<file path="config.mk">
export PLATFORM = asap7
export DESIGN_NAME = result_stream_packer_flat
export DESIGN_NICKNAME = d
export VERILOG_FILES = /design/src/rtl/result_stream_packer_if.sv /design/src/rtl/result_stream_packer.sv /design/src/flat_wrapper.sv
export SDC_FILE = /design/constraint.sdc
export NUM_CORES = 1
export LEC_CHECK = 0
export ABC_AREA = 0
export BUFFER_PORTS_ARGS = -buffer_cell BUFx2_ASAP7_75t_R
export CAP_MARGIN = 20
export CORE_MARGIN = 2.5
export CORE_UTILIZATION = 30
export CORNER = TC
export CTS_CLUSTER_DIAMETER = 40
export DETAILED_ROUTE_END_ITERATION = 8
export GPL_ROUTABILITY_DRIVEN = 0
export PLACE_DENSITY = 0.57
export SYNTH_ARGS = -nofsm -noshare
export SYNTH_HDL_FRONTEND = slang
export SYNTH_SLANG_ARGS = --single-unit
</file>
<file path="constraint.sdc">
# times in ps, capacitances in fF
create_clock -name clk -period 468 [get_ports clk]
set_clock_uncertainty 20 [all_clocks]
set_input_delay 140.4 -clock clk [delete_from_list [all_inputs] [get_ports clk]]
set_output_delay 140.4 -clock clk [all_outputs]
set_load 1 [all_outputs]
</file>
<file path="src/rtl/result_stream_packer_if.sv">
`default_nettype none
// Controller-side capture/frame signals and host-side stream signals of the packer.
interface result_stream_packer_if #(
   parameter int DEPTH = 8
);
   logic                   req;
   logic                   rd_wr;
   logic [1:0]             wr_index;
   logic [31:0]            write_data;
   logic [7:0]             set;
   logic                   set_done;
   logic [31:0]            host_data;
   logic                   host_valid;
   logic                   host_ready;
   logic                   host_last;
   logic [15:0]            frame_count;
   logic                   seq_err;
   logic                   overflow;
   logic [$clog2(DEPTH):0] entries;

   modport master (
      output req, rd_wr, wr_index, write_data, set, set_done, host_ready,
      input  host_data, host_valid, host_last, frame_count, seq_err, overflow, entries
   );

   modport slave (
      input  req, rd_wr, wr_index, write_data, set, set_done, host_ready,
      output host_data, host_valid, host_last, frame_count, seq_err, overflow, entries
   );
endinterface
`default_nettype wire

</file>
<file path="src/rtl/result_stream_packer.sv">
`default_nettype none
// Result stream packer: assembles three result words per set into a tagged record,
// queues records and frame markers, and streams them to the host as 32-bit words.
module result_stream_packer #(
   parameter int         DEPTH   = 8,
   parameter logic [7:0] HDR_TAG = 8'hA5
) (
   input  wire                   clk,
   input  wire                   rst_n,
   result_stream_packer_if.slave bus
);
   localparam int              c_AW      = $clog2(DEPTH);
   localparam logic [c_AW:0]   c_FULL    = (c_AW+1)'(DEPTH);
   localparam logic [c_AW:0]   c_CNT_ONE = (c_AW+1)'(1);
   localparam logic [c_AW-1:0] c_PTR_ONE = c_AW'(1);

   typedef struct packed {
      logic        typ;
      logic [7:0]  set;
      logic [31:0] w0;
      logic [31:0] w1;
      logic [31:0] w2;
   } entry_t;

   typedef enum logic [1:0] {EXP0 = 2'd0, EXP1 = 2'd1, EXP2 = 2'd2} asm_t;
   typedef enum logic [2:0] {IDLE = 3'd0, HDR = 3'd1, D0 = 3'd2, D1 = 3'd3, D2 = 3'd4} drn_t;

   function automatic logic [31:0] f_hdr(input logic typ, input logic [7:0] s);
      return {HDR_TAG, s, 7'b0, typ, 8'b0};
   endfunction

   asm_t            r_asm;
   logic [31:0]     r_w0;
   logic [31:0]     r_w1;
   logic [7:0]      r_set;
   logic            r_seq_err;
   logic            r_pend;
   logic [7:0]      r_pend_set;
   entry_t          r_mem [DEPTH];
   logic [c_AW-1:0] r_wp;
   logic [c_AW-1:0] r_rp;
   logic [c_AW:0]   r_cnt;
   logic            r_overflow;
   logic [15:0]     r_frame_cnt;
   drn_t            r_drn;
   logic            r_valid;
   logic            r_last;
   logic [31:0]     r_data;

   logic            w_cap;
   logic            w_data_push;
   logic            w_mark_req;
   logic [7:0]      w_mark_set;
   logic            w_push;
   logic            w_push_ok;
   logic            w_pop;
   logic            w_acc;
   logic            w_more;
   logic            w_next_typ;
   logic [7:0]      w_next_set;
   logic [c_AW-1:0] w_rp_nxt;
   entry_t          w_push_entry;
   entry_t          w_head;

   assign w_cap       = bus.req & bus.rd_wr;
   assign w_data_push = w_cap && (r_asm == EXP2) && (bus.wr_index == 2'd2);

   // Index 0 always (re)starts a record; any other out-of-order index abandons it.
   always_ff @(posedge clk or negedge rst_n) begin
      if (!rst_n) begin
         r_asm     <= EXP0;
         r_w0      <= '0;
         r_w1      <= '0;
         r_set     <= '0;
         r_seq_err <= 1'b0;
      end else if (w_cap) begin
         if (bus.wr_index == 2'd0) begin
            r_w0  <= bus.write_data;
            r_set <= bus.set;
            r_asm <= EXP1;
            if (r_asm != EXP0) r_seq_err <= 1'b1;
         end else if ((r_asm == EXP1) && (bus.wr_index == 2'd1)) begin
            r_w1  <= bus.write_data;
            r_asm <= EXP2;
         end else if ((r_asm == EXP2) && (bus.wr_index == 2'd2)) begin
            r_asm <= EXP0;
         end else begin
            r_seq_err <= 1'b1;
            r_asm     <= EXP0;
         end
      end
   end

   // A marker colliding with a data push waits one cycle; repeats while waiting merge.
   assign w_mark_req = bus.set_done | r_pend;
   assign w_mark_set = r_pend ? r_pend_set : bus.set;

   always_ff @(posedge clk or negedge rst_n) begin
      if (!rst_n) begin
         r_pend     <= 1'b0;
         r_pend_set <= '0;
      end else begin
         r_pend <= w_data_push & w_mark_req;
         if (w_data_push & ~r_pend) r_pend_set <= bus.set;
      end
   end

   assign w_push       = w_data_push | w_mark_req;
   assign w_push_entry = w_data_push ? {1'b0, r_set, r_w0, r_w1, bus.write_data}
                                     : {1'b1, w_mark_set, 96'b0};
   assign w_push_ok    = w_push & ((r_cnt != c_FULL) | w_pop);

   always_ff @(posedge clk) begin
      if (w_push_ok) r_mem[r_wp] <= w_push_entry;
   end

   always_ff @(posedge clk or negedge rst_n) begin
      if (!rst_n) begin
         r_wp        <= '0;
         r_rp        <= '0;
         r_cnt       <= '0;
         r_overflow  <= 1'b0;
         r_frame_cnt <= '0;
      end else begin
         if (w_push_ok) r_wp <= r_wp + c_PTR_ONE;
         if (w_pop)     r_rp <= w_rp_nxt;
         if (w_push_ok && !w_pop)      r_cnt <= r_cnt + c_CNT_ONE;
         else if (!w_push_ok && w_pop) r_cnt <= r_cnt - c_CNT_ONE;
         if (w_push && !w_push_ok)      r_overflow  <= 1'b1;
         if (w_push_ok && !w_data_push) r_frame_cnt <= r_frame_cnt + 16'd1;
      end
   end

   assign w_head   = r_mem[r_rp];
   assign w_acc    = r_valid & bus.host_ready;
   assign w_pop    = w_acc & (((r_drn == HDR) & w_head.typ) | (r_drn == D2));
   assign w_rp_nxt = r_rp + c_PTR_ONE;
   // With a single entry left, the follow-on header comes straight from this cycle's push.
   assign w_more     = (r_cnt > c_CNT_ONE) | w_push_ok;
   assign w_next_typ = (r_cnt > c_CNT_ONE) ? r_mem[w_rp_nxt].typ : w_push_entry.typ;
   assign w_next_set = (r_cnt > c_CNT_ONE) ? r_mem[w_rp_nxt].set : w_push_entry.set;

   always_ff @(posedge clk or negedge rst_n) begin
      if (!rst_n) begin
         r_drn   <= IDLE;
         r_valid <= 1'b0;
         r_last  <= 1'b0;
         r_data  <= '0;
      end else if (w_pop) begin
         if (w_more) begin
            r_drn   <= HDR;
            r_valid <= 1'b1;
            r_data  <= f_hdr(w_next_typ, w_next_set);
            r_last  <= w_next_typ;
         end else begin
            r_drn   <= IDLE;
            r_valid <= 1'b0;
            r_last  <= 1'b0;
            r_data  <= '0;
         end
      end else begin
         case (r_drn)
            IDLE: if (r_cnt != '0) begin
               r_drn   <= HDR;
               r_valid <= 1'b1;
               r_data  <= f_hdr(w_head.typ, w_head.set);
               r_last  <= w_head.typ;
            end
            HDR: if (w_acc) begin
               r_drn  <= D0;
               r_data <= w_head.w0;
               r_last <= 1'b0;
            end
            D0: if (w_acc) begin
               r_drn  <= D1;
               r_data <= w_head.w1;
            end
            D1: if (w_acc) begin
               r_drn  <= D2;
               r_data <= w_head.w2;
               r_last <= 1'b1;
            end
            D2: ;
            default: begin
               r_drn   <= IDLE;
               r_valid <= 1'b0;
            end
         endcase
      end
   end

   assign bus.host_data   = r_data;
   assign bus.host_valid  = r_valid;
   assign bus.host_last   = r_last;
   assign bus.frame_count = r_frame_cnt;
   assign bus.seq_err     = r_seq_err;
   assign bus.overflow    = r_overflow;
   assign bus.entries     = r_cnt;
endmodule
`default_nettype wire

</file>
<file path="src/flat_wrapper.sv">
// flat-port wrapper written by rule: the top's interface ports become plain ports
module result_stream_packer_flat 
#(
   parameter int         DEPTH   = 8,
   parameter logic [7:0] HDR_TAG = 8'hA5
)
  (clk, rst_n, bus_req, bus_rd_wr, bus_wr_index, bus_write_data, bus_set, bus_set_done, bus_host_ready, bus_host_data, bus_host_valid, bus_host_last, bus_frame_count, bus_seq_err, bus_overflow, bus_entries);
  result_stream_packer_if #(.DEPTH(DEPTH)) bus_i ();
  input  wire clk;
  input  wire rst_n;
  input wire logic [$bits(bus_i.req)-1:0] bus_req;
  input wire logic [$bits(bus_i.rd_wr)-1:0] bus_rd_wr;
  input wire logic [$bits(bus_i.wr_index)-1:0] bus_wr_index;
  input wire logic [$bits(bus_i.write_data)-1:0] bus_write_data;
  input wire logic [$bits(bus_i.set)-1:0] bus_set;
  input wire logic [$bits(bus_i.set_done)-1:0] bus_set_done;
  input wire logic [$bits(bus_i.host_ready)-1:0] bus_host_ready;
  output wire logic [$bits(bus_i.host_data)-1:0] bus_host_data;
  output wire logic [$bits(bus_i.host_valid)-1:0] bus_host_valid;
  output wire logic [$bits(bus_i.host_last)-1:0] bus_host_last;
  output wire logic [$bits(bus_i.frame_count)-1:0] bus_frame_count;
  output wire logic [$bits(bus_i.seq_err)-1:0] bus_seq_err;
  output wire logic [$bits(bus_i.overflow)-1:0] bus_overflow;
  output wire logic [$bits(bus_i.entries)-1:0] bus_entries;
  assign bus_i.req = bus_req;
  assign bus_i.rd_wr = bus_rd_wr;
  assign bus_i.wr_index = bus_wr_index;
  assign bus_i.write_data = bus_write_data;
  assign bus_i.set = bus_set;
  assign bus_i.set_done = bus_set_done;
  assign bus_i.host_ready = bus_host_ready;
  assign bus_host_data = bus_i.host_data;
  assign bus_host_valid = bus_i.host_valid;
  assign bus_host_last = bus_i.host_last;
  assign bus_frame_count = bus_i.frame_count;
  assign bus_seq_err = bus_i.seq_err;
  assign bus_overflow = bus_i.overflow;
  assign bus_entries = bus_i.entries;
  result_stream_packer #(.DEPTH(DEPTH), .HDR_TAG(HDR_TAG)) u_core (.clk(clk), .rst_n(rst_n), .bus(bus_i));
endmodule
</file>
Yosys cells after proc, flatten, opt, wreduce, memory -nomap -nowiden
Memory sizes are Yosys's and may differ from the RTL's.
Index checks and enable logic that the tools add are counted.
{"block": "word_totals", "wordCells": 119, "inputBits": 48, "ff_bits": 148, "ramBits": 840, "mem_count": 1}
{"block": "op_classes", "n_eq_ne": 18, "n_addsub": 5, "n_reduce_logical": 26, "n_lt_le_gt_ge": 1, "n_mux": 38, "bitwise_logic": 14}
{"memory": "u_core.r_mem", "depth": 8, "word_bits": 105, "read_ports": 2, "rd_ports_with_merged_regs": 0, "write_ports": 1, "line": "result_stream_packer.sv:39", "source": "entry_t r_mem [DEPTH];"}
{"operator": "32-bit two-way mux", "count": 6}
{"operator": "32-bit one-hot mux with 4 select lines", "count": 1}
{"operator": "105-bit two-way mux", "count": 1}
{"operator": "16-bit by 1-bit adder with 16-bit output (second input constant)", "count": 1}
{"operator": "1-bit two-way mux", "count": 16}
{"operator": "8-bit two-way mux", "count": 2}
{"operator": "3-bit two-way mux", "count": 5}
{"operator": "3-bit one-hot mux with 5 select lines", "count": 1}
{"operator": "3-bit by 1-bit inequality test with 1-bit output (second input constant)", "count": 4}
{"operator": "5-bit AND reduction", "count": 2}
{"operator": "1-bit logical AND", "count": 8}
{"operator": "4-bit two-way mux", "count": 2}
{"operator": "2-bit by 1-bit inequality test with 1-bit output (second input constant)", "count": 4}
{"operator": "4-bit AND reduction", "count": 2}
{"operator": "4-bit nonzero test", "count": 2}
{"operator": "1-bit AND", "count": 7}
{"operator": "3-bit by 1-bit adder with 3-bit output (second input constant)", "count": 2}
{"operator": "3-bit by 2-bit equality test with 1-bit output (second input constant)", "count": 2}
{"operator": "1-bit bitwise OR", "count": 5}
{"operator": "5-bit nonzero test", "count": 1}
{"operator": "4-bit by 1-bit adder with 4-bit output (second input constant)", "count": 1}
{"operator": "2-bit by 1-bit equality test with 1-bit output (second input constant)", "count": 2}
{"operator": "2-bit equality test (second input constant)", "count": 2}
{"operator": "4-bit by 1-bit > comparator with 1-bit output (second input constant)", "count": 1}
{"operator": "16 further kinds", "count": 22}

Depth between registers and ports, before layout
Gate-level depths: netlist of run 1.
{"block": "depth", "word_depth": 10, "mapped_depth": 11, "ltp_nobuf": 7}

Least setup slack after synthesis of run 1
Ideal clock, no wire load.
{"block": "synth_timing", "path_kind": "in2reg", "startpoint": "input port bus_req", "endpoint": "memory u_core.r_mem[6][70] (netlist name)", "arrival_time_ps": 396.0, "path_slack_ps": 32.9, "cell_stages": 9, "setup_time_ps": 19.1, "required_ps": 428.9, "path_cell_list": "NAND2x1 -> OR5x1 -> AND3x2 -> AO211x2 -> AO211x2 -> BUFx6f -> BUFx3 -> NAND2x1 -> OA21x2"}
{"block": "synth_between", "elab_chain_cells": 7, "elab_cells_between_ends": 8, "classes_between": "3 x mux; 3 x bitwise; 2 x reduce/logical"}
{"element": "start, declared", "line": "flat_wrapper.sv:11", "source": "input wire logic [$bits(bus_i.req)-1:0] bus_req;"}
{"element": "1-bit AND *", "line": "result_stream_packer.sv:65", "source": "assign w_cap = bus.req & bus.rd_wr;"}
{"element": "1-bit logical AND * (2 in a row)", "line": "result_stream_packer.sv:66", "source": "assign w_data_push = w_cap && (r_asm == EXP2) && (bus.wr_index == 2'd2);"}
{"element": "1-bit bitwise OR", "line": "result_stream_packer.sv:108", "source": "assign w_push = w_data_push | w_mark_req;"}
{"element": "1-bit AND", "line": "result_stream_packer.sv:111", "source": "assign w_push_ok = w_push & ((r_cnt != c_FULL) | w_pop);"}
{"element": "1-bit two-way mux", "line": "result_stream_packer.sv:114", "source": "if (w_push_ok) r_mem[r_wp] <= w_push_entry;"}
{"element": "1-bit two-way mux (implied by the code)", "line": "result_stream_packer.sv:114"}
{"element": "end, declared", "line": "result_stream_packer.sv:39"}
Every way passes the cells marked *; elsewhere a longest branch is shown, timed or not.

Worst setup path in the final report of run 1
{"block": "layout_timing", "startpoint": "register u_core.r_rp[0]", "endpoint": "register u_core.r_data[4] (netlist: u_core.bus.host_data[4])"}
{"block": "layout_between", "elab_chain_cells": 6, "elab_cells_between_ends": 15, "classes_between": "4 x eq/ne; 5 x mux; 3 x bitwise; 2 x reduce/logical; 1 x memory"}
{"element": "start, declared", "line": "result_stream_packer.sv:41", "source": "logic [c_AW-1:0] r_rp;"}
{"element": "start signal, assigned", "line": "result_stream_packer.sv:126", "source": "if (w_pop) r_rp <= w_rp_nxt;"}
{"element": "memory read 8 x 105 bit *"}
{"element": "1-bit AND", "line": "result_stream_packer.sv:136", "source": "assign w_pop = w_acc & (((r_drn == HDR) & w_head.typ) | (r_drn == D2));"}
{"element": "1-bit bitwise OR", "line": "result_stream_packer.sv:136"}
{"element": "1-bit AND", "line": "result_stream_packer.sv:136"}
{"element": "3-bit by 1-bit inequality test with 1-bit output (no source line) or 5-bit nonzero test (tied branches)"}
{"element": "5-bit AND reduction (no source line)"}
{"element": "end signal, assigned", "line": "result_stream_packer.sv:153", "source": "r_data <= f_hdr(w_next_typ, w_next_set);"}
{"element": "end signal, assigned", "line": "result_stream_packer.sv:166", "source": "r_data <= f_hdr(w_head.typ, w_head.set);"}
{"element": "end signal, assigned", "line": "result_stream_packer.sv:171", "source": "r_data <= w_head.w0;"}
{"element": "end, declared", "line": "result_stream_packer.sv:48", "source": "logic [31:0] r_data;"}
Every way passes the cells marked *; elsewhere a longest branch is shown, timed or not. The select of a mux whose other input is x is not followed.
A chain may end at the register's enable or synchronous reset.

==> impl_metrics.tcl, run 1 <==
set metrics [dict create \
    status "finished clean" \
    drtIter0Drc 1023 \
    path_max_fanout 48 \
    grt_overflow 0 \
    core_area_sq_mm 0.00225 \
    dpl_worst_slack_ps -13.9 \
    layout.nets 5492 \
    yosys_register_bits 988 \
    p_int_uw 9620 \
    critPathBufInv 4 \
    cpMostUsedCell "BUFx3" \
    synth_top_area_share_pct 36.1 \
    final_common_cell "DFFHQNx1" \
    drive_above_1_share_pct 29.5 \
    leakage_uw 0.645 \
    numCtsBuffers 54 \
    routed_wl_um 16400 \
    die_height_um 52.6 \
    drt_pass1_iterations 4 \
    avgSynthCellArea_sq_um 0.131 \
    setup_viol 0 \
    cts_sinks 988 \
    netlist_area_sq_um 679 \
    comb_power_share_pct 45.3 \
    worst_pin_slew_ps 218 \
    num_io_pins 104 \
    yosys.area_share.adder_pct 0 \
    syn_inst 5193 \
    yosys.area_share.simple_pct 22.7 \
    cts_htree_levels 2 \
    grt_pass1_vias 40300 \
    dieArea_sq_mm 0.00276 \
    yosysTopAreaCell "DFFHQNx1" \
    fmax_mhz 2150 \
    synth_compound_area_share_pct 24.6 \
    clkLatencyLatePin_ps 96 \
    pwr-share-clk_pct 16.0 \
    synth_comb_area_leader "compound AO/OA/AOI/OAI gates" \
    synthArstFlopShare_pct 15.0 \
    slew_headroom_pct 31.8 \
    initial_utilization_pct 30.2 \
    slew_violations 0 \
    max_cap_viol_count 0 \
    synth-xor-area-share_pct 0.483 \
    hold_ws_ps 34.2 \
    path_cells "BUFx3 > BUFx6f > BUFx10 > BUFx3 > NAND2x1 > OA211x2 > OR3x1 > AO33x2 > OA21x2 > AO21x1" \
    hold_buffers 0 \
    placementRows 175 \
    crit_path_start_kind "register" \
    p_per_area_mw_per_mm2 19400 \
    r2r-start "u_core.r_rp[0]" \
    clk_path_buf_depth 3 \
    routedWlPerCell_um 2.77 \
    worstRegToRegCells 10 \
    period_share_pct 99.4 \
    sequentialPowerShare_pct 38.7 \
    dp.final_hpwl_um 10500 \
    grt_pass1_wl_um 24000 \
    via_per_inst 7.77 \
    switching_power_uw 4760 \
    peakVddDrop_mv 6.17 \
    reg2reg_to "u_core.bus.host_data[4]" \
    synth-main-ff-cell "DFFHQNx1" \
    reg2reg_slack_ps 3 \
    hold_class "primary input to asynchronous set/reset pin" \
    synthToLayoutAreaGrowth_pct 9.40 \
    yosys-top-cells-area "DFFHQNx1 (36%), NAND2x1 (10%), AO21x1 (8.4%)" \
    dieWidth_um 52.6 \
    io_buffers 103 \
    dr_total_vias 46100 \
    grt_max_degree 187 \
    fin_crit_ps 465 \
    cp_top_family "buffers and inverters" \
    cts-root-buf "BUFx16f" \
    synth_seq_area_share_pct 44.4 \
    diodes 0 \
    yosys_warnings 1 \
    crit_path_end_kind "register" \
    sw_frac_of_total_pct 33.1 \
    slowest_stage "DFFASRHQNx1" \
    crit_arrival_ps 528 \
    max_stage_delay_ps 74 \
    required_ps 531 \
    ant_nets 0 \
    grt_usage_pct 6.80 \
    path_clk_slew_ps 17 \
    post-route-util_pct 33.1 \
    cts_tree "built" \
    worst_slack_ps 3.01 \
    path_class "register to register" \
    final_cell_mix "DFFHQNx1 (840), NAND2x1 (775), AO21x1 (651), NOR2x1 (569), OA21x2 (483)" \
    finalHoldViolCount 0 \
    yosysUniqueCellTypes 41 \
    final.fill_count 9965 \
    post-route-drc-count 0 \
]
## layout make-up
class,count,area (sq um),area share (%)
Multi-Input combinational cell,3403,325,43.7
Sequential cell,988,301,40.5
Timing Repair Buffer,455,49.8,6.70
Clock buffer,77,28.1,3.78
Inverter,394,17.4,2.34
Tap cell,438,12.8,1.72
Tie cell,148,6.47,0.872
Clock inverter,25,2.19,0.295
## worst max path at each step
stage | endpoint | slack [ps] | cells past startpoint | startpoint
6_report | u_core.bus.host_data[4] | 3 | 10 | u_core.r_rp[0]
2_1_floorplan | u_core.r_mem[6][70] | 33 | 9 | bus_req
3_3_place_gp | u_core.r_mem[3][91] | -11 | 10 | bus_req
5_1_grt | u_core.bus.host_data[22] | -3 | 10 | u_core.r_rp[0]
4_1_cts | u_core.bus.host_data[11] | 21 | 8 | u_core.r_rp[0]
3_5_place_dp | u_core.r_mem[3][1] | -14 | 10 | bus_req
## power groups by stage
stage / clock [uW] / combinational [uW] / sequential (uW)
floorplan: 0 / 5580 / 5550
global route: 2390 / 6850 / 5630
finish: 2300 / 6520 / 5560
detailed placement: 0 / 6390 / 5650
global placement: 0 / 6360 / 5650
CTS: 2320 / 6420 / 5560
## flip-flops by register name (all words and copies together) (netlist names), 4 cells and up
| register | count |
|---|---|
| u_core.bus.entries | 4 |
| u_core.bus.frame_count | 16 |
| u_core.bus.host_data | 32 |
| u_core.r_mem | 840 |
| u_core.r_pend_set | 8 |
| u_core.r_set | 8 |
| u_core.r_w0 | 32 |
| u_core.r_w1 | 32 |
## synth_stat cells (2+ instances only)
library cell  count
NOR2x1          569
BUFx3            79
AO32x1            6
BUFx6f           20
DFFHQNx1        840
INVx1           392
BUFx12f           8
NAND2x1         775
DFFASRHQNx1     148
NOR3x1            2
AO22x1            2
BUFx2           257
OA211x2         345
OR2x2             5
AOI22x1          33
AO211x2           5
OR5x1             2
BUFx4f           42
AND4x1            3
AND3x1           49
OA21x2          483
OAI21x1          30
AND5x1            3
AOI21x1          22
XNOR2x2          14
OR3x1           167
AO221x1          13
AND2x2          159
OR4x1            14
NAND2x2           3
AO33x2           31
INVx2             2
AO21x1          652
XNOR2x1           5
OA22x2            7
## cell families after synthesis
group | Yosys count
simple gates | 1752
compound gates | 1631
flops | 988
buf+inv | 801
xor+xnor | 20
other cells | 1
## through the flow
| stage | area (sq um) | total power (uW) | setup TNS, ps | cells |
|---|---|---|---|---|
| after detailed placement | 709 | 12000 | -1425 | 5813 |
| after global placement | 709 | 12000 | -961 | 5813 |
| after floorplan | 685 | 11100 | 0 | 5340 |
| after global routing | 742 | 14900 | -2.50 | 5928 |
| after CTS | 739 | 14300 | 0 | 5915 |
| final | 742 | 14400 | 0 | 5928 |
## timing repair
action	CTS	global route
setup endpoints to repair	0	11
setup buffers	0	4
resized for setup	0	36
## per-layer routing
| metal | global-route usage [%] | wire (um) |
|---|---|---|
| M6 | 0 | 0 |
| M4 | 1.80 | 1460 |
| M7 | 0 | 0 |
| M5 | 0.733 | 220 |
| M3 | 13.3 | 7560 |
| M2 | 17.1 | 7160 |
(Power assumes the default switching activity.)
==> run 2, diff against run 1 <==
Clock period 468 ps to 490 ps, I/O delays scaled along.
==> run 2 against run 1 <==
Worst setup slack improved by 36 ps. Via count decreased by 0.82%. Total power decreased by 5.7%. Maximum frequency increased by 3.1%. Sequential power decreased by 4.5%. Largest power group unchanged. Highest routed layer unchanged.
==> impl_metrics.tcl, run 2 (same netlist as run 1, synthesis figures left out) <==
set metrics [dict create \
    cpMostUsedCell "AO21x1" \
    grt_usage_pct 6.67 \
    crit_path_start_kind "register" \
    grt_overflow 0 \
    cts_tree "built" \
    fmax_mhz 2220 \
    drtIter0Drc 944 \
    largest-register "u_core.r_mem" \
    slew_headroom_pct 30.3 \
    clkLatencyLatePin_ps 97 \
    largest_reg_flops 840 \
    numCtsBuffers 53 \
    final.fill_count 9998 \
    crit_arrival_ps 503 \
    post-route-drc-count 0 \
    final_common_cell "DFFHQNx1" \
    rsz0062_at_grt "no" \
    path_cells "BUFx3 > NOR2x1 > AOI22x1 > AO21x1 > AND3x1 > BUFx6f > OA21x2 > AO21x1" \
    worst_slack_ps 39.0 \
    crit_path_end_kind "register" \
    num_io_pins 104 \
    dieWidth_um 52.6 \
    max_cap_viol_count 0 \
    io_buffers 103 \
    cts-root-buf "BUFx16f" \
    layout.nets 5415 \
    slowest_stage "DFFASRHQNx1" \
    dieArea_sq_mm 0.00276 \
    setup_viol 0 \
    cts_setup_buffers 0 \
    drive_above_1_share_pct 28.4 \
    finalHoldViolCount 0 \
    period_share_pct 92.0 \
    post-route-util_pct 32.7 \
    dp.final_hpwl_um 10200 \
    required_ps 542 \
    cts_htree_levels 2 \
    die_height_um 52.6 \
    path_max_fanout 23 \
    hold_ws_ps 30.4 \
    initial_utilization_pct 30.2 \
    leakage_uw 0.628 \
    status "finished clean" \
    max_stage_delay_ps 89 \
    dr_total_vias 45700 \
    dpl_worst_slack_ps 2.60 \
    cts_sinks 988 \
    clk_path_buf_depth 3 \
    path_class "register to register" \
    hold_class "primary input to asynchronous set/reset pin" \
    grt_max_degree 106 \
    path_clk_slew_ps 17 \
    tns_ps 0 \
    grt_pass1_vias 39500 \
    drt_pass1_iterations 4 \
    peakVddDrop_mv 5.49 \
    synthToLayoutAreaGrowth_pct 8.05 \
    final_cell_mix "DFFHQNx1 (840), NAND2x1 (775), AO21x1 (652), NOR2x1 (569), OA21x2 (483)" \
    hold_buffers 0 \
    placementRows 175 \
    cp_top_family "compound AO/OA/AOI/OAI gates" \
    diodes 0 \
    slew_violations 0 \
    grt_pass1_wl_um 23500 \
    critPathBufInv 2 \
    core_area_sq_mm 0.00225 \
    worst_pin_slew_ps 223 \
    routed_wl_um 16000 \
    routedWlPerCell_um 2.74 \
    via_per_inst 7.81 \
    cts_resized 0 \
    p_per_area_mw_per_mm2 18500 \
    fin_crit_ps 451 \
    ant_nets 0 \
]
[run 2: cell types whose count changed in the layout (fill, tap and decap cells not counted), moves of 4 or more]
cell and delta:
AND2x4 -4, BUFx3 -78, BUFx6f +18, AND2x2 +4, INVx3 -7, BUFx16f -4
BUFx12f -7, BUFx2 +7
[run 2: worst paths after layout]
path | from | to | slack [ps] | cells past startpoint
setup / recovery | u_core.r_rp[0] | u_core.bus.host_data[9] | 39 | 8
hold / removal | rst_n | u_core.r_asm[1] | 30 | 1
setup reg to reg | u_core.r_rp[0] | u_core.bus.host_data[9] | 39 | 8
hold reg to reg | u_core.bus.seq_err | u_core.bus.seq_err | 35 | 1
max in group asynchronous | rst_n | u_core.bus.host_data[15] | 265 | 2
min in group clk | u_core.bus.seq_err | u_core.bus.seq_err | 35 | 1
[run 2: through the flow]
| step | power [uW] | instances | instance area [sq um] |
|---|---|---|---|
| detailed placement | 11500 | 5750 | 703 |
| floorplan | 10600 | 5340 | 685 |
| global placement | 11400 | 5750 | 703 |
| global route | 14000 | 5850 | 733 |
| CTS | 13600 | 5850 | 733 |
| finish | 13600 | 5850 | 733 |
[run 2: area by class of cell]
cell class              count  area, sq um  area share [%]
multi-input cells        3403          325            44.3
clock inverters            13         1.37           0.187
inverters                 394         17.4            2.37
repair buffers            379         41.1            5.61
clock buffers              87         28.6            3.90
well taps                 438         12.8            1.74
flip-flops and latches    988          301            41.1
tie cells                 148         6.47           0.883
[run 2: layer usage]
layer  track usage [%]  part of all wire [%]  routed length [um]  vias up
M5               0.678                   1.2                 189        0
M2                17.0                    44                7010    26100
M1                   -                     -                   -    17400
M3                12.8                    46                7330     1985
M6                   0                     0                   0        0
M7                   0                     0                   0        -
M4                1.85                   9.3                1490      143
[run 2: where the power goes]
group | switching, uW | total [uW] | internal (uW) | leakage, uW
logic | 2760 | 6080 | 3330 | 0.364
clock network | 863 | 2160 | 1300 | 0.0468
registers | 855 | 5310 | 4450 | 0.217
total | 4470 | 13600 | 9080 | 0.628
